**config.mk**
```make
export PLATFORM = ihp-sg13g2
export DESIGN_NAME = lzx_74hc4511
export DESIGN_NICKNAME = d
export VERILOG_FILES = /design/src/rtl/lzx_74hc4511.sv
export SDC_FILE = /design/constraint.sdc
export NUM_CORES = 1
export LEC_CHECK = 0
export BUFFER_PORTS_ARGS = -buffer_cell sg13g2_buf_4
export CAP_MARGIN = 20
export CELL_PAD_IN_SITES_DETAIL_PLACEMENT = 1
export CELL_PAD_IN_SITES_GLOBAL_PLACEMENT = 1
export CORE_AREA = 18 18 81 84
export CTS_BUF_LIST = sg13g2_buf_4
export DETAILED_ROUTE_END_ITERATION = 7
export DIE_AREA = 0 0 99 102
export PLACE_DENSITY_LB_ADDON = 0.1
export SLEW_MARGIN = 10
export SYNTH_ARGS = -nofsm -noshare
export SYNTH_HDL_FRONTEND = slang
export SYNTH_SLANG_ARGS = --single-unit
export TNS_END_PERCENT = 1
```
**constraint.sdc**
```tcl
create_clock -name clk -period 1.14 [get_ports clk]
set_input_delay 0.171 -clock clk [delete_from_list [all_inputs] [get_ports clk]]
set_output_delay 0.171 -clock clk [all_outputs]
set_load 0.01 [all_outputs]
```
**src/rtl/lzx_74hc4511.sv**
```systemverilog
// lzx_74hc4511 -- clocked BCD-to-7-segment latch/decoder/driver.
//
// Synchronous model of the classic 4511. A 4-bit BCD latch captures D
// while LE=0 and holds it while LE=1. The decoder reads D directly while
// transparent and the stored value while latched. The segment outputs are
// registered, so every input change shows up one clock later.
//
// Output priority, highest first:
//   reset -> blank, lamp test (LT_n=0) -> all on, blank (BI_n=0) -> all off,
//   otherwise the decoded digit. Codes 10..15 decode to blank.
// Lamp test and blanking act only on the display. The latch keeps loading
// or holding underneath them.
//
// Segment order: seg[0]=a ... seg[6]=g, active-high.

module lzx_74hc4511 (
  input  logic       clk,
  input  logic       rst,
  input  logic       BI_n,
  input  logic       LT_n,
  input  logic       LE,
  input  logic [3:0] D,
  output logic [6:0] seg
);

  logic [3:0] r_latch_q;
  logic [6:0] r_seg;
  logic [3:0] w_src;
  logic [6:0] w_digit;
  logic [6:0] w_seg_next;

  // Decode source: live data while transparent, stored value while latched.
  // A cycle that raises LE and changes D together therefore holds the old value.
  always_comb begin
    w_src = LE ? r_latch_q : D;
  end

  // BCD to segment pattern. 6 and 9 are drawn without tails.
  // Codes 10..15 are not decimal digits and are blanked.
  always_comb begin
    w_digit = 7'h00;
    case (w_src)
      4'd0:    w_digit = 7'h3F;
      4'd1:    w_digit = 7'h06;
      4'd2:    w_digit = 7'h5B;
      4'd3:    w_digit = 7'h4F;
      4'd4:    w_digit = 7'h66;
      4'd5:    w_digit = 7'h6D;
      4'd6:    w_digit = 7'h7C;
      4'd7:    w_digit = 7'h07;
      4'd8:    w_digit = 7'h7F;
      4'd9:    w_digit = 7'h67;
      default: w_digit = 7'h00;
    endcase
  end

  // Display override priority: lamp test beats blanking, and blanking beats the digit.
  always_comb begin
    w_seg_next = w_digit;
    if (!LT_n) begin
      w_seg_next = 7'h7F;
    end else if (!BI_n) begin
      w_seg_next = 7'h00;
    end
  end

  // BCD latch: load when transparent and hold when latched. It ignores LT_n and BI_n.
  always_ff @(posedge clk) begin
    if (rst) begin
      r_latch_q <= 4'h0;
    end else if (!LE) begin
      r_latch_q <= D;
    end
  end

  // Registered segment drive. Reset overrides everything, including lamp test.
  always_ff @(posedge clk) begin
    if (rst) begin
      r_seg <= 7'h00;
    end else begin
      r_seg <= w_seg_next;
    end
  end

  assign seg = r_seg;

endmodule

```
==> run summary, run 1 <==
Outcome: finished, final reports clean
Post-layout min period: 837 ps
DR WL/cell: 21.6 um
Critical path class: flop to flop
Critical path launch point type: flop
Grt total ovfl: 0
Syn Inst Count: 60
Via count: 456
Core area: 0.00401 mm2
Antenna-violating nets left: 0
RR Startpoint: r_latch_q[1]
Min-delay src: rst
TAP cells: 0
Global Route Usage Sum: 0.0300
Pleak: 162 nW
Slew Viols, Final: 0
Largest net degree at the start of global routing: 9
Diodes inserted: 0
Final setup fails: 0
Synth Cell Area: 0.00109 mm2
Vias/cell: 5.18
Max-fanout violation count: 0
Most common cell in the netlist: dfrbpq_1
CTS tree: built
CP arrival: 890 ps
Initial Utilization: 0.271
Dominant synthesized flop cell: dfrbpq_1
Critical path endpoint: seg[0]
Synth Warn #: 1
Routed WL: 1.90 mm
CTS clock-pin slew for the worst setup and hold paths: 40 ps
Dpl cell area: 0.00135 mm2
Die span in y: 102 um
Std cell rows: 17
Synth top area share: 0.496
Worst r2r path cells: 4
Slew margin rel.: 0.946
Post-CTS Hold Buffers: 0
Fmax: 1190 MHz
Share of cells above drive strength 1: 0.295
Avg Cell Area, Syn: 18.1 um2
Synth top cells by count: dfrbpq_1 (11), mux2_2 (6), o21ai_1 (6)
Unrepaired setup endpoints after global routing: no
Worst skew pair latency: 170 ps
Final Non-Filler Cells: 88
Pwr Density: 630 mW/mm2
# IOs: 16
Global placement routability congestion: 0.456
Width of the die: 99 um
First-pass GRT wire length: 3.16 mm
IO buf count: 15
Post-CTS Setup Inserts: 0
Final period utilization: 0.734
HPWL Detailed: 1.56 mm
Critical Path RT: 1190 ps
Setup_tns: 0 ps
H-tree levels: 1
Final hold vios: 0
DRC marker count from the first detailed-route iteration: 59
Number of CTS-inserted buffers: 3
Post-placement cell count: 84
Register area share after synthesis: 0.496
Sink Count: 11
Worst Setup SP: r_latch_q[1]
Longest Clk Path Bufs: 2
Initial antenna violation count: 0
Leading area contributor after synthesis: dfrbpq_1
Reg-to-Reg End: seg[0]
Vias in the first global route: 525
Post-CTS Resized: 0
Worst Max-Slew Pin Slew: 135 ps
Critical path peak fanout: 7
Nets: 98
CP endpoint kind: flop
Max VDD drop: 3.44 mV
Number of detailed-route iterations in the first pass: 4
DRC viols: 0
Die area: 0.0101 mm2
Final instance area: 0.00140 mm2
Max_cap viols: 0
Dominant cells by area after synthesis: dfrbpq_1 (50%), mux2_2 (11%), o21ai_1 (5.0%), a21oi_1 (4.2%), mux2_1 (3.3%)
Clk root buf: buf_4
Area Growth Syn to Fin: 29.0%
Worst R2R Setup Slack: 300 ps
Number of synthesized register bits: 11
Clk_skew: 1.97 ps
Hold crit path type: primary input to flop
Count of cell types in the netlist: 22
registers in the layout, indices dropped and copies added (netlist names):
name	cells
seg	7
r_latch_q	4
worst max-delay path, stage by stage, from the launching register on:
cell      delay, ps
dfrbpq_1        200
mux2_2          200
mux2_2          150
or3_1           130
nand3_1          40
routing by layer:
layer | part of all wire | routed length, um | up-vias | global-route usage
Metal5 | 0 | 0 | - | 0
Metal2 | 0.55 | 1040 | 193 | 0.0790
Metal4 | 0.016 | 31 | 0 | 0
Metal1 | - | - | 257 | -
Metal3 | 0.44 | 831 | 6 | 0.0446
cells by family after synthesis:
| family | count (synthesis) | synth area share |
|---|---|---|
| and+or+nand+nor | 20 | 0.169 |
| AOI/OAI and AO/OA | 13 | 0.115 |
| DFF | 11 | 0.496 |
| muxes | 8 | 0.144 |
| buffers and inverters | 5 | 0.0434 |
| xor gates and xnor gates | 2 | 0.0267 |
| other | 1 | 0.00668 |
cell usage in the layout, fill, tap and decap left out, drive strengths merged:
| cell type | n |
|---|---|
| nand2b | 3 |
| or2 | 4 |
| o21ai | 6 |
| nand2 | 2 |
| mux2 | 8 |
| nand3b | 1 |
| dfrbpq | 11 |
| nand3 | 2 |
| a21o | 2 |
| xnor2 | 2 |
| nor3 | 1 |
| nor2b | 1 |
| inv | 4 |
| a21oi | 5 |
| nor2 | 5 |
| or3 | 1 |
| tiehi | 11 |
| buf | 19 |
power by group:
group,internal (mW),switching (mW),total [mW]
Combinational,0.0770,0.0597,0.137
Sequential,0.553,0.00663,0.560
Clock,0.0995,0.0872,0.187
Total,0.730,0.154,0.883
metrics by stage:
stage	setup WS [ps]	hold WS, ps	power (mW)	utilization
floorplan	279	224	0.648	-
finish	303	144	0.883	0.350
global route	237	141	0.928	0.350
global placement	200	327	0.705	0.338
detailed placement	197	325	0.705	0.338
CTS	298	141	0.897	0.350
layout make-up:
cell class,count,area (um2)
fillers,294,2610
flip-flops and latches,11,539
multi-input cells,43,494
repair buffers,16,225
tie cells,11,79.8
clock buffers,3,43.5
inverters,3,16.3
clock inverters,1,5.44
worst min-delay path by stage:
stage | cells after the start | endpoint | slack [ps]
3_5_place_dp | 2 | r_latch_q[2] | 330
5_1_grt | 2 | r_latch_q[2] | 140
3_3_place_gp | 2 | r_latch_q[0] | 330
4_1_cts | 2 | r_latch_q[2] | 140
6_report | 2 | r_latch_q[2] | 140
2_1_floorplan | 1 | r_latch_q[2] | 220
Power figures use the tool's default switching activity.
==> run 2: changes to the inputs <==
clock period = 0.8 ns   (was 1.14 ns; I/O delays follow)
==> run 2 against run 1 <==
Compared with the run above: the flow now finishes with violations (setup timing); via count up 11%; global-route usage increased by 0.32 points; combinational power rose by 72%; worst hold slack gained 42 ps; sequential share of layout area down 3.9 points; final cell count up 23%; die area is the same; clock skew fell by 1.4 ps; critical path depth unchanged; utilization rose by 4.4 points; wire length grew 16%; setup slack lost 310 ps; critical endpoint unchanged; largest power group unchanged.
==> run summary, run 2 (synthesis gave the netlist of run 1 again) <==
Max VDD drop: 2.68 mV
Post-layout min period: 811 ps
Pleak: 151 nW
Die area: 0.0101 mm2
Clk root buf: buf_4
CTS clock-pin slew for the worst setup and hold paths: 40 ps
H-tree levels: 1
IO buf count: 15
HPWL Detailed: 1.83 mm
Vias/cell: 4.67
RR Startpoint: r_latch_q[3]
Final instance area: 0.00158 mm2
TAP cells: 0
Initial antenna violation count: 0
Core area: 0.00401 mm2
Antenna-violating nets left: 0
First-pass GRT wire length: 3.55 mm
Max reg flops: 7
CP arrival: 870 ps
Final period utilization: 1.01
Initial Utilization: 0.271
Min-delay src: rst
Via count: 504
Final setup fails: 3
Grt total ovfl: 0
Max-fanout violation count: 0
Clk_skew: 0.555 ps
Outcome: finished with violations
Overall Power: 1.30 mW
Diodes inserted: 0
Length of routed Metal3 wiring: 874 um
Routed Metal4 length: 28 um
Most frequent cells in the layout: buf_4 (18), buf_1 (18), tiehi (11)
Max_cap viols: 0
Number of detailed-route iterations in the first pass: 2
# IOs: 16
DRC marker count from the first detailed-route iteration: 19
Largest net degree at the start of global routing: 9
Slew margin rel.: 0.958
Longest Clk Path Bufs: 2
Number of CTS-inserted buffers: 3
Fill cells: 296
Failing checks: setup timing
Critical path peak fanout: 6
Global placement routability congestion: 0.463
Post-placement cell count: 100
Unrepaired setup endpoints after global routing: yes
CP endpoint kind: flop
Worst skew pair latency: 170 ps
Worst Max-Slew Pin Slew: 106 ps
Critical path launch point type: flop
Final worst hold slack: 186 ps
Final hold vios: 0
Critical path class: flop to flop
Routed WL: 2.20 mm
Width of the die: 99 um
Hold crit path type: primary input to flop
Final Non-Filler Cells: 108
Fmax: 1230 MHz
Pwr Density: 825 mW/mm2
Worst Setup SP: r_latch_q[3]
DR WL/cell: 20.4 um
Vias in the first global route: 547
Post-layout worst setup margin: -11.1 ps
DRC viols: 0
Metal2 wire length: 1.30 mm
Die span in y: 102 um
Share of cells above drive strength 1: 0.333
Global Route Usage Sum: 0.0333
Nets: 118
Slew Viols, Final: 0
Sink Count: 11
Critical Path RT: 860 ps
Area Growth Syn to Fin: 45.2%
CTS tree: built
Std cell rows: 17
Dpl cell area: 0.00147 mm2
## run 2: changes by cell type in the layout (fill, tap and decap cells not counted), sizes merged
cell,before,now
buf,19,39
## run 2: through the flow
step / util / TNS (ps) / setup slack [ps]
2_1_floorplan: - / -10.1 / -10.1
3_3_place_gp: 0.367 / -328 / -68.3
3_5_place_dp: 0.367 / -391 / -78.0
4_1_cts: 0.390 / -52.7 / -18.1
5_1_grt: 0.394 / -331 / -50.0
6_report: 0.394 / -23.0 / -11.1
## run 2: final timing paths
kind	end	slack (ps)	depth (start not counted)
max	seg[0]	-10	4
min	r_latch_q[2]	190	3
max reg2reg	seg[0]	-10	4
min reg2reg	seg[4]	540	4
## run 2: per-layer routing
| layer | global-route usage | up-vias | part of all wire |
|---|---|---|---|
| Metal5 | 0 | - | 0 |
| Metal4 | 0 | 0 | 0.013 |
| Metal3 | 0.0465 | 2 | 0.40 |
| Metal2 | 0.0912 | 205 | 0.59 |
| Metal1 | - | 297 | - |
## run 2: final cells by class
class | count | area, um2 | share of cell area
timing repair buffer | 36 | 376 | 0.238
inverter | 3 | 16.3 | 0.0103
multi-input combinational | 43 | 513 | 0.325
sequential | 11 | 544 | 0.345
clock inverter | 1 | 5.44 | 0.00345
tie | 11 | 79.8 | 0.0506
clock buffer | 3 | 43.5 | 0.0276
## run 2: what timing repair did
item	4_1_cts	5_1_grt
endpoints found under the setup margin	7	8
resized for setup	5	5
hold buffers	0	0
setup buffers	4	0
pin swaps	4	1
## run 2: where the power goes
part	total (mW)	switching (mW)	internal, mW
clock network	0.266	0.124	0.142
registers	0.801	0.0100	0.791
logic	0.235	0.101	0.134
total	1.30	0.235	1.07
## run 2: critical path, stage by stage (launching register included)
cell      delay (ps)
dfrbpq_2         190
mux2_2           140
mux2_2           190
or3_1            130
nand3_1           40
==> run 3: changes to the inputs <==
BUFFER_PORTS_ARGS = -buffer_cell sg13g2_buf_2   (was -buffer_cell sg13g2_buf_4)
PLACE_DENSITY = 0.58   (was not set)
PLACE_DENSITY_LB_ADDON = not set   (was 0.1)
==> run 3 against run 2 <==
Compared with the run above: the flow still finishes with violations (setup timing); highest routed layer unchanged; utilization fell by 2.8 points; first-iteration DRC count increased by 37%; combinational power down 12%; critical path type unchanged; die area unchanged; largest cell class unchanged; register-to-register slack about the same; power is 2.4% lower; critical endpoint unchanged.
==> run summary, run 3 (synthesis gave the netlist of run 1 again) <==
Post-CTS Hold Buffers: 0
Post-placement cell count: 99
# IOs: 16
TAP cells: 0
Width of the die: 99 um
Post-layout worst setup margin: -18.5 ps
Pwr Density: 866 mW/mm2
Hold crit path type: primary input to flop
Length of routed Metal3 wiring: 880 um
IO buf count: 15
Final period utilization: 1.02
Share of cells above drive strength 1: 0.343
Sequential cell area: 543 um2
Worst Max-Slew Pin Slew: 130 ps
Final Non-Filler Cells: 105
Post-layout min period: 819 ps
Antenna-violating nets left: 0
Initial antenna violation count: 0
Global Route Usage Sum: 0.0330
H-tree levels: 1
Multi-input gate area: 503 um2
Max-fanout violation count: 0
Diodes inserted: 0
Number of detailed-route iterations in the first pass: 3
Final hold vios: 0
CTS tree: built
Outcome: finished with violations
Area Growth Syn to Fin: 35.1%
Critical Path RT: 860 ps
Max reg flops: 7
Fmax: 1220 MHz
Routed Metal4 length: 17 um
Slew margin rel.: 0.948
Max_cap viols: 0
DR WL/cell: 20.1 um
DRC viols: 0
Vias/cell: 4.82
Std cell rows: 17
Die area: 0.0101 mm2
CTS clock-pin slew for the worst setup and hold paths: 40 ps
Most frequent cells in the layout: buf_2 (21), buf_1 (12), tiehi (11)
Unrepaired setup endpoints after global routing: yes
Clk root buf: buf_4
Failing checks: setup timing
Via count: 506
DRC marker count from the first detailed-route iteration: 26
Pleak: 156 nW
Critical path class: flop to flop
CP endpoint kind: flop
Global placement routability congestion: 0.489
Initial Utilization: 0.271
Final worst hold slack: 201 ps
Number of CTS-inserted buffers: 3
Fill cells: 298
Overall Power: 1.27 mW
Nets: 115
Die span in y: 102 um
Largest net degree at the start of global routing: 9
Max VDD drop: 5.81 mV
Critical path peak fanout: 4
Metal2 wire length: 1.21 mm
Clk_skew: 0.739 ps
Slew Viols, Final: 0
Sink Count: 11
Grt total ovfl: 0
First-pass GRT wire length: 3.42 mm
Share of the core filled with cells: 0.366
Commonest non-fill, non-tap cell in the layout: buf_2
Longest Clk Path Bufs: 2
Core area: 0.00401 mm2
Worst skew pair latency: 170 ps
Vias in the first global route: 575
Setup_tns: -36.6 ps
CP arrival: 870 ps
Final setup fails: 2
Worst R2R Setup Slack: -20 ps
Critical path launch point type: flop
HPWL Detailed: 1.69 mm
Routed WL: 2.11 mm
-- run 3: cell count changes in the layout (fill, tap and decap cells not counted) --
| cell | previous run | this run |
|---|---|---|
| buf_2 | 3 | 21 |
| buf_4 | 18 | 3 |
| buf_1 | 18 | 12 |
| a21oi_1 | 2 | 4 |
| a21oi_2 | 3 | 1 |
| dfrbpq_1 | 8 | 9 |
| dfrbpq_2 | 3 | 2 |
-- run 3: metrics by stage --
step	area (um2)	worst slack [ps]
CTS	1460	-25.6
floorplan	1160	-10.1
global placement	1380	-105
global route	1470	-88.8
finish	1470	-18.5
detailed placement	1380	-131
-- run 3: report_power, final --
part | total [mW] | switching, mW | internal, mW
clock network | 0.266 | 0.124 | 0.142
registers | 0.798 | 0.00823 | 0.790
logic | 0.206 | 0.0962 | 0.110
total | 1.27 | 0.229 | 1.04
-- run 3: worst max-delay path, cell delays in order, from the launching register on --
cell and delay [ps]:
dfrbpq_1 180, mux2_2 150, buf_2 90, mux2_2 130
or3_1 130, nand3_1 40
-- run 3: cell type report --
| class | count | area share |
|---|---|---|
| Sequential cell | 11 | 0.370 |
| Multi-Input combinational cell | 43 | 0.342 |
| Timing Repair Buffer | 33 | 0.189 |
| Tie cell | 11 | 0.0544 |
| Clock buffer | 3 | 0.0297 |
| Inverter | 3 | 0.0111 |
| Clock inverter | 1 | 0.00371 |
-- run 3: timing repair --
item / in CTS / in global routing
gates resized for setup: 5 / 4
setup buffers: 2 / 0
setup endpoints to repair: 5 / 6
pin swaps: 3 / 0
hold endpoints to repair: 0 / 0
-- run 3: final timing paths --
check        depth (start not counted)      endpoint    startpoint
max                                  5        seg[0]  r_latch_q[0]
min                                  3  r_latch_q[1]           rst
max reg2reg                          5        seg[0]  r_latch_q[0]
min reg2reg                          3        seg[4]  r_latch_q[3]
-- run 3: metal layers --
layer / track usage / up-vias / share of wire
Metal1: - / 292 / -
Metal2: 0.0846 / 210 / 0.57
Metal3: 0.0505 / 4 / 0.42
Metal4: 0 / 0 / 0.0081
Metal5: 0 / - / 0
